`src/rtl/muldiv_pkg.sv`:
```
// Shared definitions for the multicycle MULT/DIV sequencer: state encoding,
// operation codes, iteration count, counter width and sign helpers.
package muldiv_pkg;

   localparam int ITER_N = 32;
   localparam int CNT_W  = $clog2(ITER_N) + 1;

   typedef enum logic [1:0] {
      ST_IDLE   = 2'd0,
      ST_RUN    = 2'd1,
      ST_FINISH = 2'd2
   } state_t;

   localparam logic OP_MULT = 1'b0;
   localparam logic OP_DIV  = 1'b1;

   // Unsigned magnitude of a signed 32-bit value; the most negative value maps to 2^31.
   function automatic logic [31:0] mag32(input logic [31:0] v);
      return v[31] ? (32'd0 - v) : v;
   endfunction

   // Two's-complement negation when neg is set, pass-through otherwise.
   function automatic logic [31:0] cond_neg32(input logic [31:0] v, input logic neg);
      return neg ? (32'd0 - v) : v;
   endfunction

endpackage

```
`src/rtl/div_restore_step.sv`:
```
// One iteration of restoring division: shift the next dividend bit into the
// partial remainder, trial-subtract the divisor, keep the result if it is
// non-negative and shift the matching quotient bit in.
module div_restore_step #(
   parameter int W = 32
) (
   input  logic [W:0]   rem_in,
   input  logic [W-1:0] quo_in,
   input  logic [W-1:0] divisor,
   output logic [W:0]   rem_out,
   output logic [W-1:0] quo_out
);

   logic [W+1:0] shifted_s;
   logic         fits_s;

   // Shift/trial-subtract; the remainder is restored by simply keeping the shifted value.
   always_comb begin
      shifted_s = {rem_in, quo_in[W-1]};
      fits_s    = (shifted_s >= {2'b00, divisor});
      if (fits_s) begin
         rem_out = (W+1)'(shifted_s - {2'b00, divisor});
         quo_out = {quo_in[W-2:0], 1'b1};
      end else begin
         rem_out = (W+1)'(shifted_s);
         quo_out = {quo_in[W-2:0], 1'b0};
      end
   end

endmodule

```
`src/rtl/muldiv_sequencer.sv`:
```
// Multicycle signed MULT (Booth radix-2) / DIV (restoring) engine, one iteration
// per clock. Optional feature macro: MULDIV_DIVZERO_CHECK_EN - when defined, a DIV
// by zero skips the iterations and finishes at once with div_zero raised.
module muldiv_sequencer
   import muldiv_pkg::*;
#(
   parameter int DATA_W = 32
) (
   input  logic              clk,
   input  logic              reset,
   input  logic              start,
   input  logic              op,
   input  logic [DATA_W-1:0] a,
   input  logic [DATA_W-1:0] b,
   output logic              busy,
   output logic              done,
   output logic              div_zero,
   output logic [DATA_W-1:0] hi,
   output logic [DATA_W-1:0] lo
);

   state_t              state_r, state_next_s;
   logic [CNT_W-1:0]    cnt_r;
   logic                op_r, qm1_r, neg_q_r, neg_r_r, dz_pend_r;
   // acc_r is the Booth A register in MULT and the partial remainder in DIV; the
   // extra top bit lets the most negative multiplicand be subtracted without overflow.
   logic [DATA_W:0]     acc_r;
   logic [DATA_W-1:0]   mq_r, mcand_r;
   logic                busy_r, done_r, div_zero_r;
   logic [DATA_W-1:0]   hi_r, lo_r;
   logic                last_iter_s, dz_start_s;
   logic [DATA_W:0]     booth_sum_s, rem_next_s;
   logic [DATA_W-1:0]   quo_next_s;

`ifdef MULDIV_DIVZERO_CHECK_EN
   assign dz_start_s = (op == OP_DIV) && (b == {DATA_W{1'b0}});
`else
   assign dz_start_s = 1'b0;
`endif

   assign last_iter_s = (cnt_r == CNT_W'(ITER_N - 1));

   div_restore_step #(.W(DATA_W)) u_div_step (
      .rem_in  (acc_r),
      .quo_in  (mq_r),
      .divisor (mcand_r),
      .rem_out (rem_next_s),
      .quo_out (quo_next_s)
   );

   // Booth add/subtract of the multiplicand selected by {Q0, q-1}.
   always_comb begin
      booth_sum_s = acc_r;
      case ({mq_r[0], qm1_r})
         2'b01:   booth_sum_s = acc_r + {mcand_r[DATA_W-1], mcand_r};
         2'b10:   booth_sum_s = acc_r - {mcand_r[DATA_W-1], mcand_r};
         default: booth_sum_s = acc_r;
      endcase
   end

   // Next-state logic: IDLE -> RUN (or FINISH for an early div-by-zero) -> FINISH -> IDLE.
   always_comb begin
      state_next_s = state_r;
      case (state_r)
         ST_IDLE: begin
            if (start) begin
               if (dz_start_s) begin
                  state_next_s = ST_FINISH;
               end else begin
                  state_next_s = ST_RUN;
               end
            end else begin
               state_next_s = ST_IDLE;
            end
         end
         ST_RUN: begin
            if (last_iter_s) begin
               state_next_s = ST_FINISH;
            end else begin
               state_next_s = ST_RUN;
            end
         end
         ST_FINISH: state_next_s = ST_IDLE;
         default:   state_next_s = ST_IDLE;
      endcase
   end

   // State register, working registers, iteration datapath and registered results.
   always_ff @(posedge clk) begin
      if (reset) begin
         state_r    <= ST_IDLE;
         cnt_r      <= {CNT_W{1'b0}};
         op_r       <= OP_MULT;
         qm1_r      <= 1'b0;
         neg_q_r    <= 1'b0;
         neg_r_r    <= 1'b0;
         dz_pend_r  <= 1'b0;
         acc_r      <= {(DATA_W+1){1'b0}};
         mq_r       <= {DATA_W{1'b0}};
         mcand_r    <= {DATA_W{1'b0}};
         busy_r     <= 1'b0;
         done_r     <= 1'b0;
         div_zero_r <= 1'b0;
         hi_r       <= {DATA_W{1'b0}};
         lo_r       <= {DATA_W{1'b0}};
      end else begin
         state_r <= state_next_s;
         busy_r  <= (state_next_s != ST_IDLE);
         done_r  <= 1'b0;
         case (state_r)
            ST_IDLE: begin
               if (start) begin
                  cnt_r      <= {CNT_W{1'b0}};
                  op_r       <= op;
                  qm1_r      <= 1'b0;
                  acc_r      <= {(DATA_W+1){1'b0}};
                  div_zero_r <= 1'b0;
                  dz_pend_r  <= dz_start_s;
                  if (op == OP_MULT) begin
                     mq_r    <= b;
                     mcand_r <= a;
                     neg_q_r <= 1'b0;
                     neg_r_r <= 1'b0;
                  end else begin
                     mq_r    <= mag32(a);
                     mcand_r <= mag32(b);
                     neg_q_r <= a[DATA_W-1] ^ b[DATA_W-1];
                     neg_r_r <= a[DATA_W-1];
                  end
               end
            end
            ST_RUN: begin
               cnt_r <= cnt_r + CNT_W'(1);
               if (op_r == OP_MULT) begin
                  acc_r <= {booth_sum_s[DATA_W], booth_sum_s[DATA_W:1]};
                  mq_r  <= {booth_sum_s[0], mq_r[DATA_W-1:1]};
                  qm1_r <= mq_r[0];
               end else begin
                  acc_r <= rem_next_s;
                  mq_r  <= quo_next_s;
               end
            end
            ST_FINISH: begin
               done_r <= 1'b1;
               if (dz_pend_r) begin
                  div_zero_r <= 1'b1;
               end else if (op_r == OP_MULT) begin
                  hi_r <= acc_r[DATA_W-1:0];
                  lo_r <= mq_r;
               end else begin
                  hi_r <= cond_neg32(acc_r[DATA_W-1:0], neg_r_r);
                  lo_r <= cond_neg32(mq_r, neg_q_r);
               end
            end
            default: state_r <= ST_IDLE;
         endcase
      end
   end

   assign busy     = busy_r;
   assign done     = done_r;
   assign div_zero = div_zero_r;
   assign hi       = hi_r;
   assign lo       = lo_r;

endmodule

```
`config.mk`:
```
export PLATFORM = ihp-sg13g2
export DESIGN_NAME = muldiv_sequencer
export DESIGN_NICKNAME = d
export VERILOG_FILES = /design/src/rtl/muldiv_pkg.sv /design/src/rtl/div_restore_step.sv /design/src/rtl/muldiv_sequencer.sv
export SDC_FILE = /design/constraint.sdc
export NUM_CORES = 1
export LEC_CHECK = 0
export BUFFER_PORTS_ARGS = -buffer_cell sg13g2_buf_4
export CAP_MARGIN = 20
export CORE_ASPECT_RATIO = 0.7
export CORE_MARGIN = 25
export CORE_UTILIZATION = 65
export DETAILED_ROUTE_END_ITERATION = 12
export PLACE_DENSITY = 0.86
export SLEW_MARGIN = 20
export SYNTH_ARGS = -nofsm -noshare
export SYNTH_HDL_FRONTEND = slang
export SYNTH_SLANG_ARGS = --single-unit
```
`constraint.sdc`:
```
create_clock -name clk -period 6.7 [get_ports clk]
set_input_delay 0.335 -clock clk [delete_from_list [all_inputs] [get_ports clk]]
set_output_delay 0.335 -clock clk [all_outputs]
set_load 0.02 [all_outputs]
```
# ---- Word-level counts from Yosys, hierarchy flattened
# Cells that the tools add are included.
dict set report totals {
  in_bits 68
  register_bits 176
  word_cells 72
  out_inout_bits 67
}
dict set report classes {
  eq_ne 7
  addsub 8
  n_mux 29
  order_cmp 1
  bitwise_logic 3
  reduce_logical 10
}
# op n
set ops {}
lappend ops {{$mux W32} 10}
lappend ops {{$pmux W33 S2} 2}
lappend ops {{$sub A1 B32 Y32 const A} 4}
lappend ops {{$mux W33} 3}
lappend ops {{$pmux W32 S2} 1}
lappend ops {{$ge A34 B32 Y1} 1}
lappend ops {{$add A33 B33 Y33} 1}
lappend ops {{$sub A33 B32 Y33} 1}
lappend ops {{$sub A33 B33 Y33} 1}
lappend ops {{$pmux W6 S2} 1}
lappend ops {{$mux W1} 8}
lappend ops {{$add A6 B1 Y6 const B} 1}
lappend ops {{$eq A6 B5 Y1 const B} 1}
lappend ops {{$mux W6} 1}
lappend ops {{$reduce_and A3 Y1} 2}
lappend ops {{$reduce_bool A2 Y1} 3}
lappend ops {{$eq A2 B1 Y1 const B} 2}
lappend ops {{$eq A2 B2 Y1 const B} 2}
lappend ops {{$ne A2 B2 Y1 const B} 2}
lappend ops {{$pmux W2 S2} 1}
lappend ops {{$reduce_and A2 Y1} 2}
lappend ops {{$reduce_or A3 Y1} 1}
lappend ops {{$logic_not A2 Y1} 1}
lappend ops {{$mux W2} 1}
lappend ops {{4 further kinds} 5}

# ---- Logic depth before layout (Yosys ltp)
# Gate-level depths: netlist of run 1.
dict set report depth {
  depth_word 5
  ltp_mapped 26
  depth_no_buf 20
}

# ---- Modules after synthesis
# A second synthesis of run 1 with hierarchy kept.
dict set report hier_totals {
  cells_unflattened 2637
  area_unflattened_um2 32261.4
}
# mod cells_each seq_area_each_um2 n_inst area_each_um2
set modules_own_cells {}
lappend modules_own_cells {muldiv_sequencer 2228 8573.0 1 28170.1}
lappend modules_own_cells {div_restore_step 409 0.0 1 4091.3}

# ---- Worst setup path before layout of run 1
# Ideal clock, no wire load.
dict set report synth_timing {
  path_type {register to register}
  from {register mcand_r[12]}
  to {register acc_r[32]}
  arrival_ps 2919
  path_slack_ps 3642
  setup_ps 138
  stages_incl_launch_ff 26
  period_less_slack_ps 3058
  n_path_buf 5
  t_required_ps 6562
  path_cell_list {dfrbpq_1 buf_8 or4_1 buf_2 nor4_2 buf_4 nand3_1 buf_1 buf_4 mux2_1 nor4_2 nand3_1 nand3_1 a21o_1 o21ai_1 or3_2 a21o_2 a21o_2 a221oi_1 nor2_2 o21ai_1 nand2b_1 a221oi_1 nor2b_1 o21ai_1 a221oi_1}
}
dict set report synth_between {
  elab_chain_len 4
  word_cells_on_any_way 8
  classes_between {add/sub (3); order compare (1); mux (4)}
}
# element line_no
set synth_lines {}
lappend synth_lines {{from (decl)} muldiv_sequencer.sv:28} ;# logic [DATA_W-1:0] mq_r, mcand_r;
lappend synth_lines {{from (signal assigned)} muldiv_sequencer.sv:100} ;# mcand_r <= {DATA_W{1'b0}};
lappend synth_lines {{from (signal assigned)} muldiv_sequencer.sv:126} ;# mcand_r <= mag32(b);
lappend synth_lines {{$sub A33 B33 Y33 (tied with other cells)} muldiv_sequencer.sv:56} ;# 2'b10: booth_sum_s = acc_r - {mcand_r[DATA_W-1], mcand_r};
lappend synth_lines {{$pmux W33 S2 or $mux W33 (tied branches)} {muldiv_sequencer.sv:54, div_restore_step.sv:21}}
lappend synth_lines {{$mux W33 *} muldiv_sequencer.sv:134} ;# if (op_r == OP_MULT) begin
lappend synth_lines {{$pmux W33 S2 *} muldiv_sequencer.sv:110} ;# case (state_r)
lappend synth_lines {{to (signal assigned)} muldiv_sequencer.sv:116} ;# acc_r <= {(DATA_W+1){1'b0}};
lappend synth_lines {{to (signal assigned)} muldiv_sequencer.sv:135} ;# acc_r <= {booth_sum_s[DATA_W], booth_sum_s[DATA_W:1]};
lappend synth_lines {{to (signal assigned)} muldiv_sequencer.sv:139} ;# acc_r <= rem_next_s;
lappend synth_lines {{to (decl)} muldiv_sequencer.sv:27} ;# logic [DATA_W:0] acc_r;
# Mark *: on every way between the ends. The rest lies on a longest branch, timed or not.
# A chain may end at the register's enable or synchronous reset.

# ---- Worst setup path in the final report of run 1
dict set report layout_timing {
  from {register mcand_r[1]}
  to {register acc_r[32]}
}
# Same word-level chain as after synthesis.

==> flow_summary.yaml, run 1 <==
timing:
  slew_headroom: 0.828
  worstMarginPinSlew_ns: 0.431
  setup_slack_ns: 2.74
  fin_crit_sh: 0.592
  fanout_violations: 1
  drv_slew: 0
  rsz0062_at_grt: "no"
  max_freq_mhz: 252
  skew_ns: 0.0141
  setup_viol: 0
  min_period_ns: 3.96
  setup_tns_ns: 0
  hold_viol_final: 0
place:
  gp_congestion: 0.572
  io_buffers: 133
  preCtsSetupSlack_ns: 2.92
  hpwl_mm: 60.8
drt:
  dr_wl_metal4_mm: 4.62
  antenna_left: 0
  wire_per_inst_um: 26.8
  first_pass_iters: 5
  route.metal3.wl_mm: 35.9
  dr_total_vias: 18000
  drt-metal2-wl_mm: 34.0
  drt_iter0_drc: 1306
  wirelength_mm: 75.0
  drc: 0
  via_per_inst: 6.43
global_routing:
  grt_use_total: 0.132
  grt_pass1_vias: 17400
  grt_pass1_wl_mm: 116
  global_route.overflow_total: 0
  antenna_found_initial: 0
  grt_max_degree: 17
logic_synthesis:
  synth.distinct_cells: 41
  synthesis.area_um2: 31100
  synthCells: 2523
  synthMuxAreaShare: 0.0169
  syn_avg_cell_area_um2: 12.3
  synth_xor_area_frac: 0.136
  synth_compound_area_frac: 0.197
  synth-simple-area-share: 0.273
  ys_ff_latch: 175
  ys_seq_area_frac: 0.276
  yosys_warnings: 1
  synth_comb_area_leader: "simple AND/OR/NAND/NOR gates"
critical_path:
  critPathCaptureType: "flip-flop"
  path_class: "reg2reg"
  cp.required_ns: 6.92
  cp_common_cell: "a221oi_1"
  start_kind: "flip-flop"
  cp_cell_sequence: "nor4_2, buf_1, buf_1, a221oi_1, nor4_1, a21oi_1, o21ai_1, nand3_1, a22oi_1, or2_1, a221oi_1, or3_2, a21o_2, a21o_2, a221oi_1, nor2_2, o21ai_1, nand2b_1, a221oi_1, nor2b_1, o21ai_1, a221oi_1"
  slowest_stage: "nor4_2"
  crit_arrival_ns: 4.19
  path_max_fanout: 8
  cp_top_family: "compound AO/OA/AOI/OAI gates"
  critPathMaxStageDelay_ns: 0.31
  path_buf_inv: 2
die:
  fp.dieW_um: 311
  rows: 47
  ios: 135
  die-area_um2: 72500
  die_h_um: 233
  core_area_um2: 46300
  initial_core_util: 0.671
  taps: 0
finish:
  area_delta_synth_final_pct: 11.7
  final_layout_size_suffix_gt1_frac: 0.0754
  fin_nets: 2853
  diodes: 0
power_and_ir_drop:
  p_leak_nw: 914
  p_clk_frac: 0.327
  power_switching_w: 0.000850
  pwr-share-seq: 0.456
  p_comb_frac: 0.217
  p_int_w: 0.00245
  vdd_drop_max_mv: 1.76
  p_sw_frac: 0.257
  power_density_nw_per_um2: 95.2
outcome:
  outcome: "complete, but fails checks"
  violations: "fanout limit"
clocking:
  cts.sinks: 175
  cts_tree: "built"
  clkLatencyLatePin_ns: 0.38
  postCtsResizedCells: 0
  cts-root-buf: "buf_8"
  clk_pin_slew_worst_paths_ns: 0.03
  cts_setup_buffers: 0
  numCtsBuffers: 49
  cts_buffer_depth: 3
  h-tree-depth: 5
  cts_hold_buf: 0
flow_run:
  maxCapViolations: 0
hold_path:
  hold_class: "in2reg"
## flip-flops by register name (all words and copies together) (netlist names)
signal / cells
lo: 32
op_r: 1
qm1_r: 1
mq_r: 32
mcand_r: 32
acc_r: 33
hi: 32
cnt_r: 6
neg_q_r: 1
done: 1
state_r: 2
neg_r_r: 1
busy: 1
## power by group through the flow
stage / clock network [W] / registers, W / logic (W)
after floorplan: 0 / 0.00148 / 0.000578
after global placement: 0 / 0.00151 / 0.000660
after detailed placement: 0 / 0.00152 / 0.000687
after CTS: 0.00108 / 0.00150 / 0.000694
after global routing: 0.00113 / 0.00151 / 0.000776
final: 0.00108 / 0.00151 / 0.000717
## area by class of cell
| cell class | instances | area, um^2 |
|---|---|---|
| tie cells | 176 | 1280 |
| clock inverters | 15 | 81.6 |
| fillers | 2208 | 11600 |
| clock buffers | 49 | 1500 |
| flip-flops and latches | 175 | 8570 |
| repair buffers | 347 | 3480 |
| multi-input cells | 1954 | 19300 |
| inverters | 82 | 454 |
## worst paths after layout
path	start	endpoint	slack, ns	cells past startpoint
setup / recovery	mcand_r[1]	acc_r[32]	2.74	22
hold / removal	reset	hi[28]	0.12	2
setup reg to reg	mcand_r[1]	acc_r[32]	2.74	22
hold reg to reg	hi[6]	hi[6]	0.29	2
## layout by cell type (no fill, tap or decap), types with 93 or more instances in the layout
cell type and count:
tiehi 175, nor2_1 319, a21oi_1 314, dfrbpq_1 175, nand2_1 339, buf_1 214
o21ai_1 152, buf_4 133, xnor2_1 210, inv_1 93
## cells by family after synthesis
logic type / count (synthesis)
multiplexers: 29
buffers and inverters: 392
XOR/XNOR: 290
other: 2
AO/OA/AOI/OAI: 614
flip-flops: 175
AND/OR/NAND/NOR: 1021
## Yosys cell counts
library cell / instances / area, um^2
nor3_1: 76 / 689
nand3_1: 39 / 354
o21ai_1: 152 / 1380
or2_1: 30 / 272
nor2_1: 319 / 2320
or3_2: 1 / 14.5
or3_1: 4 / 50.8
xnor2_1: 210 / 3050
mux2_1: 29 / 526
inv_1: 78 / 425
inv_2: 4 / 29.0
tielo: 1 / 7.26
and3_1: 8 / 102
nor2b_2: 3 / 38.1
nand2_2: 1 / 10.9
nor4_2: 10 / 218
buf_1: 240 / 1740
and4_1: 6 / 87.1
a21oi_1: 314 / 2850
nor3_2: 5 / 81.6
dfrbpq_1: 175 / 8570
xor2_1: 80 / 1160
buf_16: 1 / 45.4
nor2b_1: 51 / 463
nand4_1: 18 / 196
nor2_2: 1 / 10.9
buf_4: 27 / 392
a21o_2: 2 / 29.0
buf_8: 9 / 212
a22oi_1: 57 / 618
nand3b_1: 7 / 88.9
and2_1: 27 / 245
nand2_1: 339 / 2460
a21o_1: 29 / 368
buf_2: 33 / 299
nand2b_2: 2 / 29.0
tiehi: 1 / 7.26
a221oi_1: 60 / 871
nor4_1: 14 / 152
or4_1: 10 / 145
nand2b_1: 50 / 454
## per-stage QoR
stage	power [W]	hold slack (ns)	util	cell area, um^2	cells
detailed placement	0.00220	0.288	0.715	33100	2734
finish	0.00330	0.121	0.749	34700	2798
floorplan	0.00206	0.278	-	32300	2697
global placement	0.00217	0.283	0.715	33100	2734
CTS	0.00328	0.0982	0.749	34700	2798
global route	0.00341	0.0969	0.749	34700	2798
## routing by layer
layer	track usage	vias up	share of wire
Metal1	-	8848	-
Metal2	0.300	8225	0.45
Metal3	0.229	894	0.48
Metal4	0.00452	38	0.062
Metal5	0.00141	-	0.0065
No activity file was read; power rests on OpenSTA's default activity.
==> inputs of run 2 (changes only) <==
--- a/config.mk
+++ b/config.mk
@@ -5,13 +5,14 @@
 export SDC_FILE = /design/constraint.sdc
 export NUM_CORES = 1
 export LEC_CHECK = 0
+export ABC_AREA = 1
 export BUFFER_PORTS_ARGS = -buffer_cell sg13g2_buf_4
 export CAP_MARGIN = 20
 export CORE_ASPECT_RATIO = 0.7
 export CORE_MARGIN = 25
-export CORE_UTILIZATION = 65
+export CORE_UTILIZATION = 56
 export DETAILED_ROUTE_END_ITERATION = 12
-export PLACE_DENSITY = 0.86
+export PLACE_DENSITY = 0.79
 export SLEW_MARGIN = 20
 export SYNTH_ARGS = -nofsm -noshare
 export SYNTH_HDL_FRONTEND = slang
==> constraint.sdc (replaced) <==
create_clock -name clk -period 3.2 [get_ports clk]
set_input_delay 0.16 -clock clk [delete_from_list [all_inputs] [get_ports clk]]
set_output_delay 0.16 -clock clk [all_outputs]
set_load 0.02 [all_outputs]
==> flow_summary.yaml, run 2 <==
outcome:
  outcome: "complete, but fails checks"
  violations: "fanout limit, setup timing"
timing:
  min_period_ns: 3.94
  max_freq_mhz: 254
  holdWs_ns: 0.0673
  slew_headroom: 0.816
  skew_ns: 0.0104
  hold_viol_final: 0
  worstMarginPinSlew_ns: 0.461
  drv_slew: 0
  fin_crit_sh: 1.23
  setup_tns_ns: -22.83
  rsz0062_at_grt: "yes"
  setup_viol: 37
  setup_slack_ns: -0.743
  fanout_violations: 1
critical_path:
  cp_common_cell: "nand2_2"
  crit_arrival_ns: 4.15
  critPathCaptureType: "flip-flop"
  slowest_stage: "a221oi_1"
  start_kind: "flip-flop"
  path_max_fanout: 7
  critPathMaxStageDelay_ns: 0.24
  cp.required_ns: 3.40
  path_class: "reg2reg"
die:
  core_area_um2: 48000
  rows: 48
  die-area_um2: 74200
  fp.dieW_um: 315
  ios: 135
  die_h_um: 236
  initial_core_util: 0.574
  taps: 0
finish:
  fill_cells: 2189
  area_delta_synth_final_pct: 28.1
  fin_nets: 3021
  layout_common_cells: "buf_1 (564), nand2_1 (366), a21oi_1 (228)"
  stdcell_count: 2966
  final_common_cell: "buf_1"
  final_layout_size_suffix_gt1_frac: 0.143
  largest_register_ffs: 33
  regArea_um2: 8580
  largest_register: "acc_r"
  diodes: 0
  utilization: 0.735
  multi_input_comb_area_um2: 15500
place:
  io_buffers: 133
  hpwl_mm: 58.6
  gp_congestion: 0.536
  dp.cells: 2708
global_routing:
  grt_pass1_vias: 17400
  antenna_found_initial: 0
  global_route.overflow_total: 0
  grt_pass1_wl_mm: 121
  grt_use_total: 0.139
  grt_max_degree: 17
logic_synthesis:
  ys_ff_latch: 175
  ys.flop_type: "dfrbpq_1"
  syn_avg_cell_area_um2: 12.6
  synthesis.area_um2: 27500
  synthCells: 2184
  yosys_warnings: 1
  synth.distinct_cells: 39
  synth_top_cells_by_count: "nand2_1 (400), a21oi_1 (247), inv_1 (186), o21ai_1 (178), dfrbpq_1 (175)"
  synth_area_leader_cell: "dfrbpq_1"
  synth_top_area_frac: 0.311
  synth.most_common_cell: "nand2_1"
  synthTopCellsByArea: "dfrbpq_1 (31%), nand2_1 (11%), xnor2_1 (8.4%)"
  ys_seq_area_frac: 0.311
flow_run:
  maxCapViolations: 0
clocking:
  cts_tree: "built"
  clkLatencyLatePin_ns: 0.39
  cts.sinks: 175
  numCtsBuffers: 49
  cts-root-buf: "buf_8"
  cts_buffer_depth: 3
  clk_pin_slew_worst_paths_ns: 0.04
  h-tree-depth: 5
drt:
  wirelength_mm: 81.5
  drt_iter0_drc: 1890
  first_pass_iters: 5
  antenna_left: 0
  drc: 0
  dr_total_vias: 18600
  wire_per_inst_um: 27.5
  via_per_inst: 6.26
power_and_ir_drop:
  p_leak_nw: 1050
  power_density_nw_per_um2: 221
  vdd_drop_max_mv: 5.95
hold_path:
  hold_class: "in2reg"
## run 2: cell count changes in the layout (fill, tap and decap cells not counted), sizes merged, moves of 26 or more
cell	before	now
o21ai	152	178
nor3	81	14
a21o	31	5
buf	396	788
a21oi	314	252
inv	97	244
xor2	80	18
or2	30	1
mux2	29	0
nand3	39	105
nor2b	54	18
xnor2	210	160
nor2	320	167
nand2	340	429
## run 2: path summary, 6_finish.rpt
kind | start | end | slack [ns] | depth (start not counted)
max | mcand_r[1] | acc_r[14] | -0.74 | 37
min | b[30] | mcand_r[31] | 0.07 | 3
max reg2reg | mcand_r[1] | acc_r[14] | -0.74 | 37
min reg2reg | cnt_r[4] | cnt_r[4] | 0.30 | 2
## run 2: per-layer routing
| metal | GRT usage | vias to the layer above | wire length, um |
|---|---|---|---|
| Metal5 | 0.00278 | - | 742 |
| Metal1 | - | 8723 | - |
| Metal3 | 0.222 | 1341 | 35200 |
| Metal4 | 0.0250 | 66 | 9740 |
| Metal2 | 0.320 | 8424 | 35700 |
## run 2: metrics by stage
step           setup WS (ns)  total power, W  area [um^2]
5_1_grt                -1.00         0.00806        35300
4_1_cts               -0.406         0.00742        34500
3_5_place_dp          -0.446         0.00489        31500
3_3_place_gp          -0.310         0.00484        31500
2_1_floorplan        0.00221         0.00435        28800
6_report              -0.743         0.00779        35300
## run 2: what timing repair did
action,CTS,global route
pin swaps,30,75
setup buffers,161,63
gates resized for setup,43,101
endpoints found under the setup margin,39,46
hold endpoints to repair,3,0
hold buffers,1,0
## run 2: area by class of cell
type,count,area share
Sequential cell,175,0.243
Clock buffer,49,0.0426
Multi-Input combinational cell,1582,0.440
Timing Repair Buffer,740,0.196
Clock inverter,15,0.00231
Inverter,229,0.0397
Tie cell,176,0.0362
## run 2: kinds of logic (layout without fill, tap and decap cells)
| family | Yosys count | after routing | share of synthesized area |
|---|---|---|---|
| buf+inv | 425 | 1033 | 0.137 |
| flops | 175 | 175 | 0.311 |
| simple gates | 813 | 813 | 0.240 |
| other cells | 2 | 176 | 0.000527 |
| compound gates | 591 | 591 | 0.216 |
| xor+xnor | 178 | 178 | 0.0939 |
## run 2: power by group
part           total (W)  switching (W)  internal, W
clock network    0.00233       0.000826      0.00150
registers        0.00316      0.0000856      0.00308
logic            0.00230        0.00128      0.00102
total            0.00779        0.00219      0.00560
## run 2: critical path, delay by kind of cell (launching register included)
kind                   cells  cell delay [ns]
AO/OA/AOI/OAI             10             1.16
XOR/XNOR                   1             0.09
buffers and inverters      4             0.30
flip-flops                 1             0.20
AND/OR/NAND/NOR           22             1.99
